## src/rtl/morse_pkg.sv

```systemverilog
// morse_pkg: Morse decoder state enum, letter codes and per-letter symbol patterns (dot=0, dash=1, first symbol at bit 0)
package morse_pkg;
    typedef enum logic [1:0] {IDLE, MARK, SPACE} morse_state_t;
    localparam logic [2:0] LTR_A = 3'd0;
    localparam logic [2:0] LTR_B = 3'd1;
    localparam logic [2:0] LTR_C = 3'd2;
    localparam logic [2:0] LTR_D = 3'd3;
    localparam logic [2:0] LTR_E = 3'd4;
    localparam logic [2:0] LTR_F = 3'd5;
    localparam logic [2:0] LTR_G = 3'd6;
    localparam logic [2:0] LTR_H = 3'd7;
    localparam logic [2:0] LTR_CODE [8] = '{LTR_A, LTR_B, LTR_C, LTR_D, LTR_E, LTR_F, LTR_G, LTR_H};
    localparam logic [3:0] LTR_SYM [8] = '{4'b0010, 4'b0001, 4'b0101, 4'b0001, 4'b0000, 4'b0100, 4'b0011, 4'b0000};
    localparam logic [2:0] LTR_LEN [8] = '{3'd2, 3'd4, 3'd4, 3'd3, 3'd1, 3'd4, 3'd3, 3'd4};
endpackage

```

## src/rtl/morse_decoder_if.sv

```systemverilog
// morse_decoder_if: serial bit stream in, decoded letter out; master = bit source, slave = decoder
interface morse_decoder_if;
    logic       DotDashIn;
    logic       NewBitIn;
    logic [2:0] LetterOut;
    logic       LetterValid;
    logic       LetterError;
    logic       Busy;
    modport master (output DotDashIn, NewBitIn, input LetterOut, LetterValid, LetterError, Busy);
    modport slave (input DotDashIn, NewBitIn, output LetterOut, LetterValid, LetterError, Busy);
endinterface

```

## src/rtl/morse_lookup.sv

```systemverilog
// morse_lookup: maps (sym, symCnt) to a letter code; match=0 when no letter fits
module morse_lookup
    import morse_pkg::*;
(
    input  logic [3:0] sym,
    input  logic [2:0] symCnt,
    output logic [2:0] code,
    output logic       match
);
    // symbol bits beyond symCnt are always zero, so a full-width compare is exact
    always_comb begin
        code  = LTR_A;
        match = 1'b0;
        for (int i = 0; i < 8; i++) begin
            if (symCnt == LTR_LEN[i] && sym == LTR_SYM[i]) begin
                code  = LTR_CODE[i];
                match = 1'b1;
            end
        end
    end
endmodule

```

## src/rtl/morse_decoder.sv

```systemverilog
// morse_decoder: classifies mark/space runs of a one-bit-per-strobe stream into letters A..H
// ports: ClockIn, ResetN (async active-low), bus.slave (DotDashIn/NewBitIn in; LetterOut/LetterValid/LetterError/Busy out)
module morse_decoder
    import morse_pkg::*;
#(
    parameter int CLOCK_FREQUENCY = 500,
    parameter int LETTER_GAP      = 3,
    parameter int TIMEOUT_CYCLES  = 2 * CLOCK_FREQUENCY
) (
    input logic            ClockIn,
    input logic            ResetN,
    morse_decoder_if.slave bus
);
    localparam int TW = $clog2(TIMEOUT_CYCLES + 1);
    morse_state_t  state, state_nx;
    logic [2:0]    mark_cnt, space_cnt, sym_cnt, code;
    logic [3:0]    sym;
    logic [TW-1:0] tmr;
    logic          err, match, strobe, b, tmo, gap_done, done, done_err;
    assign strobe = bus.NewBitIn;
    assign b      = bus.DotDashIn;
    morse_lookup u_lookup (.sym(sym), .symCnt(sym_cnt), .code(code), .match(match));
    always_ff @(posedge ClockIn or negedge ResetN)
        if (!ResetN) state <= IDLE;
        else state <= state_nx;
    // the timeout fires on the idle cycle whose count reaches TIMEOUT_CYCLES; a strobe on it wins
    always_comb begin
        tmo      = state != IDLE && !strobe && tmr == TW'(TIMEOUT_CYCLES - 1);
        gap_done = state == SPACE && strobe && !b && space_cnt == 3'(LETTER_GAP - 1);
        state_nx = tmo ? IDLE : !strobe ? state : b ? MARK :
                   state == MARK ? SPACE : (state == SPACE && !gap_done) ? SPACE : IDLE;
    end
    always_comb begin
        done     = tmo || gap_done;
        done_err = state == MARK || err || !match;
        bus.Busy = state != IDLE;
    end
    always_ff @(posedge ClockIn or negedge ResetN)
        if (!ResetN) begin
            bus.LetterOut   <= LTR_A;
            bus.LetterValid <= 1'b0;
            bus.LetterError <= 1'b0;
            mark_cnt        <= '0;
            space_cnt       <= '0;
            sym_cnt         <= '0;
            sym             <= '0;
            err             <= 1'b0;
            tmr             <= '0;
        end else begin
            bus.LetterValid <= done && !done_err;
            bus.LetterError <= done && done_err;
            if (done) bus.LetterOut <= done_err ? LTR_A : code;
            tmr <= (strobe || done) ? '0 : (state != IDLE && tmr != TW'(TIMEOUT_CYCLES)) ? tmr + 1'b1 : tmr;
            if (done) begin
                mark_cnt  <= '0;
                space_cnt <= '0;
                sym_cnt   <= '0;
                sym       <= '0;
                err       <= 1'b0;
            end else if (strobe) begin
                if (b) mark_cnt <= state != MARK ? 3'd1 : mark_cnt == 3'd4 ? 3'd4 : mark_cnt + 3'd1;
                else if (state == MARK) begin
                    space_cnt <= 3'd1;
                    if (!(mark_cnt == 3'd1 || mark_cnt == 3'd3) || sym_cnt == 3'd4) err <= 1'b1;
                    else begin
                        sym[sym_cnt[1:0]] <= mark_cnt == 3'd3;
                        sym_cnt           <= sym_cnt + 3'd1;
                    end
                end else if (state == SPACE) space_cnt <= space_cnt + 3'd1;
            end
        end
endmodule
```

## src/flat_wrapper.sv

```systemverilog
// flat-port wrapper written by rule: the top's interface ports become plain ports
module morse_decoder_flat import morse_pkg::*;
#(
    parameter int CLOCK_FREQUENCY = 500,
    parameter int LETTER_GAP      = 3,
    parameter int TIMEOUT_CYCLES  = 2 * CLOCK_FREQUENCY
)
  (ClockIn, ResetN, bus_DotDashIn, bus_NewBitIn, bus_LetterOut, bus_LetterValid, bus_LetterError, bus_Busy);
  morse_decoder_if bus_i ();
  input logic ClockIn;
  input logic ResetN;
  input wire logic [$bits(bus_i.DotDashIn)-1:0] bus_DotDashIn;
  input wire logic [$bits(bus_i.NewBitIn)-1:0] bus_NewBitIn;
  output wire logic [$bits(bus_i.LetterOut)-1:0] bus_LetterOut;
  output wire logic [$bits(bus_i.LetterValid)-1:0] bus_LetterValid;
  output wire logic [$bits(bus_i.LetterError)-1:0] bus_LetterError;
  output wire logic [$bits(bus_i.Busy)-1:0] bus_Busy;
  assign bus_i.DotDashIn = bus_DotDashIn;
  assign bus_i.NewBitIn = bus_NewBitIn;
  assign bus_LetterOut = bus_i.LetterOut;
  assign bus_LetterValid = bus_i.LetterValid;
  assign bus_LetterError = bus_i.LetterError;
  assign bus_Busy = bus_i.Busy;
  morse_decoder #(.CLOCK_FREQUENCY(CLOCK_FREQUENCY), .LETTER_GAP(LETTER_GAP), .TIMEOUT_CYCLES(TIMEOUT_CYCLES)) u_core (.ClockIn(ClockIn), .ResetN(ResetN), .bus(bus_i));
endmodule
```

## config.mk

```make
export PLATFORM = ihp-sg13g2
export DESIGN_NAME = morse_decoder_flat
export DESIGN_NICKNAME = d
export VERILOG_FILES = /design/src/rtl/morse_pkg.sv /design/src/rtl/morse_decoder_if.sv /design/src/rtl/morse_lookup.sv /design/src/rtl/morse_decoder.sv /design/src/flat_wrapper.sv
export SDC_FILE = /design/constraint.sdc
export NUM_CORES = 1
export LEC_CHECK = 0
export BUFFER_PORTS_ARGS = -buffer_cell sg13g2_buf_2
export CAP_MARGIN = 5
export CORE_MARGIN = 17
export CORE_UTILIZATION = 30
export DETAILED_ROUTE_END_ITERATION = 7
export HOLD_SLACK_MARGIN = 0.03
export PLACE_DENSITY_LB_ADDON = 0.1
export SYNTH_ARGS = -nofsm -noshare
export SYNTH_HDL_FRONTEND = slang
export SYNTH_SLANG_ARGS = --single-unit
```

## constraint.sdc

```tcl
create_clock -name ClockIn -period 1 [get_ports ClockIn]
set_input_delay 0.05 -clock ClockIn [delete_from_list [all_inputs] [get_ports ClockIn]]
set_output_delay 0.05 -clock ClockIn [all_outputs]
set_load 0.02 [all_outputs]
```

==> results.toml, run 1 <==
[synthesis]
yosysWarnings = 1
syn-num-nets = 195
syn_area_mm2 = 0.003094
synth_seq_area_share_pct = 49.09
synth_cells = 191
yosysUniqueCellTypes = 30
avgSynthCellArea_um2 = 16.20
synthFlopType = "dfrbpq_1"
synth-seq-cells = 31

[cts]
root_buffer = "buf_4"
path_clk_slew_ps = 40
cts_hold_buf = 0
cts_max_level = 3
clock_latency_ps = 230
cts_buffer_depth = 2
cts_tree = "built"
cts.sinks = 31
cts-buffers-inserted = 9

[sta]
setup-tns-final_ps = -579.6
drv_fanout = 0
grt_setup_unrepaired = "yes"
slew_headroom_pct = 91.04
period_share_pct = 106.0
tightestPinTransition_ps = 224.7
setup_violations = 21
fmax_mhz = 943.6
holdWs_ps = 77.15
finalCriticalPeriod_ps = 1060
finClkSkew_ps = 6.733
hold_viol = 0
layout_setup_ws_ps = -59.82
slew_violations = 0

[critical_path]
crit_fanout = 5
cp_top_family = "simple AND/OR/NAND/NOR gates"
path_class = "reg -> reg"
required_ps = 1110
r2r_end = "u_core.bus.LetterOut[0]$_DFFE_PN0P_"
ff2ff_path_depth = 7
worstPathCellList = "nand3b_1 > nor4_1 > buf_2 > a21oi_2 > buf_1 > inv_4 > mux2_1"
cp-end-kind = "register"
r2r_slack_ps = -60
slowest_stage = "dfrbpq_2"
path_buf_inv = 3
cpPeakStageDelay_ps = 210
start_kind = "register"
critical_path_arrival_ps = 1170
rr_startpoint = "u_core.state[1]$_DFFE_PN0P_"

[power]
p_per_area_mw_per_mm2 = 853.9
p_int_mw = 2.571
swShare_pct = 23.69
p_leak_nw = 388.2
power.switching_mw = 0.7982
clockPowerShare_pct = 18.9
p_seq_share_pct = 58.2
ir_worst_vdd_uv = 6635
power_frac_comb_pct = 23.0

[floorplanning]
die_area_mm2 = 0.01837
die_h_um = 135.5
nWellTaps = 0
die_x_um = 135.5
io-pin-count = 10
start_util_pct = 31.23
core.rowCount = 26
core_mm2 = 0.009907

[global_routing]
antenna_found_initial = 0
grt_max_degree = 9
grt_pass1_vias = 1652
globalRoute.totalOverflow = 0
grtUsageTotal_pct = 4.934
grt_pass1_wl_um = 9871

[route]
wl_metal2_um = 3419
dr.pass1.iters = 6
drcViolationCount = 0
metal4WireLength_um = 144
routed_wl_um = 5960
vias = 1657
route.metal3.wl_um = 2397
vias_per_cell = 5.897
ant_nets = 0
wl_per_cell_um = 21.21
drt_first_iter_violations = 97

[final_layout]
fillers = 638
nets = 286
areaGrowthSynthToFinish_pct = 27.57
antenna_cells = 0
final_cell_mix = "buf_1, dfrbpq_1, nor2_1, buf_2, o21ai_1"
drive_gt1_share_pct = 18.86
final_common_cell = "buf_1"

[run_status]
outcome = "finished, violations left"
violations = "setup timing"

[place]
io_buffers = 9
globalplace.congestion = 0.4421
hpwlAfterDp_um = 4383

[min_path]
hold_path_class = "in -> async"

[flow_run]
maxCapViolCount = 0
-- how the worst max path moves through the flow --
stage	startpoint	to	slack, ps	depth (start not counted)
4_1_cts	u_core.state[1]$_DFFE_PN0P_	u_core.bus.LetterOut[0]$_DFFE_PN0P_	-70	7
6_report	u_core.state[1]$_DFFE_PN0P_	u_core.bus.LetterOut[0]$_DFFE_PN0P_	-60	7
3_3_place_gp	u_core.tmr[8]$_DFFE_PN0P_	u_core.bus.LetterOut[2]$_DFFE_PN0P_	-130	6
3_5_place_dp	u_core.tmr[8]$_DFFE_PN0P_	u_core.bus.LetterOut[2]$_DFFE_PN0P_	-120	6
2_1_floorplan	u_core.state[1]$_DFFE_PN0P_	u_core.sym[3]$_DFFE_PN0P_	-80	7
5_1_grt	u_core.tmr[6]$_DFFE_PN0P_	u_core.mark_cnt[0]$_DFFE_PN0P_	-160	7
-- Yosys cell counts, types with 2 or more instances --
| library cell | number | area share [%] |
|---|---|---|
| or2_1 | 3 | 0.88 |
| buf_8 | 2 | 1.5 |
| a22oi_1 | 4 | 1.4 |
| inv_1 | 9 | 1.6 |
| nand4_1 | 2 | 0.70 |
| nor3_1 | 4 | 1.2 |
| nor4_1 | 10 | 3.5 |
| nand2_1 | 14 | 3.3 |
| nand3_1 | 7 | 2.1 |
| mux2_1 | 6 | 3.5 |
| nor3_2 | 2 | 1.1 |
| o21ai_1 | 17 | 5.0 |
| nand2b_1 | 7 | 2.1 |
| nor2_1 | 26 | 6.1 |
| xnor2_1 | 4 | 1.9 |
| nand3b_1 | 3 | 1.2 |
| dfrbpq_1 | 31 | 49 |
| a21oi_1 | 13 | 3.8 |
| xor2_1 | 4 | 1.9 |
| buf_2 | 2 | 0.59 |
| nand2b_2 | 3 | 1.4 |
| a21o_1 | 2 | 0.82 |
| nor2b_1 | 5 | 1.5 |
| and2_1 | 5 | 1.5 |
-- final cells by class --
class	count	area (um2)	share of cell area (%)
sequential	31	1522	38.57
clock buffer	9	130.6	3.310
clock inverter	1	5.443	0.1379
multi-input combinational	145	1537	38.94
inverter	10	61.69	1.563
timing repair buffer	85	689.5	17.47
-- what timing repair did --
| action | in CTS | in global routing |
|---|---|---|
| pin swaps | 7 | 7 |
| setup buffers | 13 | 4 |
| endpoints found under the setup margin | 29 | 30 |
| resized for setup | 15 | 6 |
-- sequential cells by signal, summed over array words and instances (netlist names) --
name,flops
u_core.tmr,10
u_core.space_cnt,3
u_core.bus.LetterValid,1
u_core.bus.LetterOut,3
u_core.mark_cnt,3
u_core.bus.LetterError,1
u_core.sym_cnt,3
u_core.state,2
u_core.sym,4
u_core.err,1
-- cell families (layout without fill, tap and decap cells) --
| kind of cell | after synthesis | in the layout | synth area share (%) |
|---|---|---|---|
| xor+xnor | 8 | 8 | 3.754 |
| flops | 31 | 31 | 49.09 |
| buf+inv | 15 | 105 | 4.164 |
| mux | 6 | 6 | 3.519 |
| simple gates | 93 | 93 | 27.51 |
| compound gates | 38 | 38 | 11.96 |
-- metal layers --
metal	vias up	share of wire (%)	GRT usage, %
Metal3	36	40	7.240
Metal1	871	-	-
Metal4	0	2.4	0
Metal2	750	57	13.19
Metal5	-	0	0
-- stage by stage --
step / std cells / setup slack [ps] / utilization [%] / power (mW) / cell area [um2]
finish: 281 / -59.82 / 39.84 / 3.370 / 3946
CTS: 279 / -72.38 / 39.52 / 3.365 / 3915
floorplan: 191 / -80.77 / - / 2.387 / 3094
global route: 281 / -157.4 / 39.84 / 3.554 / 3946
detailed placement: 256 / -116.9 / 36.12 / 2.675 / 3578
global placement: 256 / -129.8 / 36.12 / 2.664 / 3578
-- power by group through the flow --
stage	sequential [mW]	clock [mW]	combinational, mW
after global placement	1.97	0	0.689
after detailed placement	1.98	0	0.698
after global routing	1.97	0.715	0.865
final	1.96	0.636	0.774
after floorplan	2.00	0	0.384
after CTS	1.96	0.653	0.753
Note: power is estimated with default switching activity, not from simulation.
==> run 2, diff against run 1 <==
- PLACE_DENSITY_LB_ADDON: 0.1 -> default
==> run 2 against run 1 <==
Effect of this change: the flow still finishes with violations (setup timing); die area stayed put; first-iteration DRC count down 32%; final cell count shrank 4.6%; maximum frequency up 2.9%.
==> results.toml, run 2 (same netlist as run 1, synthesis figures left out) <==
[global_routing]
grt_pass1_wl_um = 8978
grt_max_degree = 9
grtUsageTotal_pct = 4.465
antenna_found_initial = 0
grt_pass1_vias = 1505
globalRoute.totalOverflow = 0

[critical_path]
path_class = "reg -> reg"
path_buf_inv = 2
critical_path_arrival_ps = 1130
r2r_slack_ps = -30
crit_fanout = 4
cp_top_family = "simple AND/OR/NAND/NOR gates"
start_kind = "register"
worstPathCellList = "o21ai_1 > nor3_2 > buf_2 > nand3b_1 > buf_1 > nor2_2 > a21oi_2"
slowest_stage = "dfrbpq_2"
cp-end-kind = "register"
cpPeakStageDelay_ps = 210
required_ps = 1100

[place]
pre_cts_ws_ps = -66.99
globalplace.congestion = 0.4466
io_buffers = 9
hpwlAfterDp_um = 3952

[final_layout]
antenna_cells = 0
final_cell_mix = "buf_1, dfrbpq_1, nor2_1, o21ai_1, buf_2"
largest_reg_flops = 10
nets = 273
areaGrowthSynthToFinish_pct = 27.57
drive_gt1_share_pct = 23.13
final_common_cell = "buf_1"
regMostFlops = "u_core.tmr"
top_regs = "u_core.tmr x10, u_core.sym x4"

[cts]
cts_hold_buf = 0
clock_latency_ps = 220
cts_max_level = 3
cts_tree = "built"
cts.sinks = 31
root_buffer = "buf_4"
cts_buffer_depth = 2
path_clk_slew_ps = 40
cts-buffers-inserted = 9

[floorplanning]
core.rowCount = 26
start_util_pct = 31.23
nWellTaps = 0
die_h_um = 135.5
die_x_um = 135.5
core_mm2 = 0.009907
io-pin-count = 10
die_area_mm2 = 0.01837

[route]
route.metal3.wl_um = 2300
metal4WireLength_um = 113
ant_nets = 0
wl_per_cell_um = 20.79
vias_per_cell = 5.623
drt_first_iter_violations = 66
vias = 1507
drcViolationCount = 0
wl_metal2_um = 3157
dr.pass1.iters = 4
routed_wl_um = 5571

[min_path]
hold_path_class = "in -> async"

[sta]
layout_setup_ws_ps = -30.26
finClkSkew_ps = 5.645
fmax_mhz = 970.6
hold_viol = 0
setup_violations = 10
slew_headroom_pct = 90.88
finalCriticalPeriod_ps = 1030
period_share_pct = 103.0
tightestPinTransition_ps = 228.7
slew_violations = 0
holdWs_ps = 75.38
grt_setup_unrepaired = "yes"
drv_fanout = 0

[run_status]
outcome = "finished, violations left"
violations = "setup timing"

[power]
ir_worst_vdd_uv = 6259
power_mw = 3.342
p_per_area_mw_per_mm2 = 847.0
p_leak_nw = 386.8

[flow_run]
maxCapViolCount = 0
-- run 2: cell count changes in the layout (fill, tap and decap cells not counted), sizes merged --
cell  before  now
buf       94   81
-- run 2: layout make-up --
class	count	area, um2
Clock buffer	9	130.6
Clock inverter	1	5.443
Fill cell	642	5960
Inverter	10	59.88
Multi-Input combinational cell	145	1579
Sequential cell	31	1522
Timing Repair Buffer	72	649.6
-- run 2: per-layer routing --
metal	up-vias	global-route usage, %	share of wire [%]
Metal5	-	0	0
Metal3	27	6.709	41
Metal2	635	11.74	57
Metal1	845	-	-
Metal4	0	0	2.0
-- run 2: metrics by stage --
step | instance area, um2 | utilization (%) | setup TNS (ps) | std cells
2_1_floorplan | 3094 | - | -450.0 | 191
3_3_place_gp | 3525 | 35.59 | -647.1 | 249
3_5_place_dp | 3525 | 35.59 | -513.2 | 249
4_1_cts | 3799 | 38.35 | -152.2 | 266
5_1_grt | 3946 | 39.84 | -2095 | 268
6_report | 3946 | 39.84 | -172.7 | 268
-- run 2: timing repair --
action / in CTS / in global routing
setup buffers: 8 / 7
endpoints found under the setup margin: 20 / 29
pin swaps: 9 / 20
resized for setup: 13 / 23
cloned: 0 / 0
-- run 2: final timing paths --
| path | start | to | cells after the start |
|---|---|---|---|
| hold reg to reg | u_core.err$_DFFE_PN0P_ | u_core.err$_DFFE_PN0P_ | 2 |
| max in group asynchronous | ResetN | u_core.bus.LetterOut[1]$_DFFE_PN0P_ | 2 |
| setup / recovery | u_core.state[0]$_DFFE_PN0P_ | u_core.space_cnt[1]$_DFFE_PN0P_ | 7 |
| hold / removal | ResetN | u_core.sym[3]$_DFFE_PN0P_ | 1 |
| min in group ClockIn | bus_DotDashIn | u_core.state[0]$_DFFE_PN0P_ | 3 |
| setup reg to reg | u_core.state[0]$_DFFE_PN0P_ | u_core.space_cnt[1]$_DFFE_PN0P_ | 7 |
-- run 2: report_power, final --
part           internal, mW  switching (mW)
registers              1.90          0.0649
clock network         0.331           0.290
logic                 0.338           0.422
total                  2.56           0.777
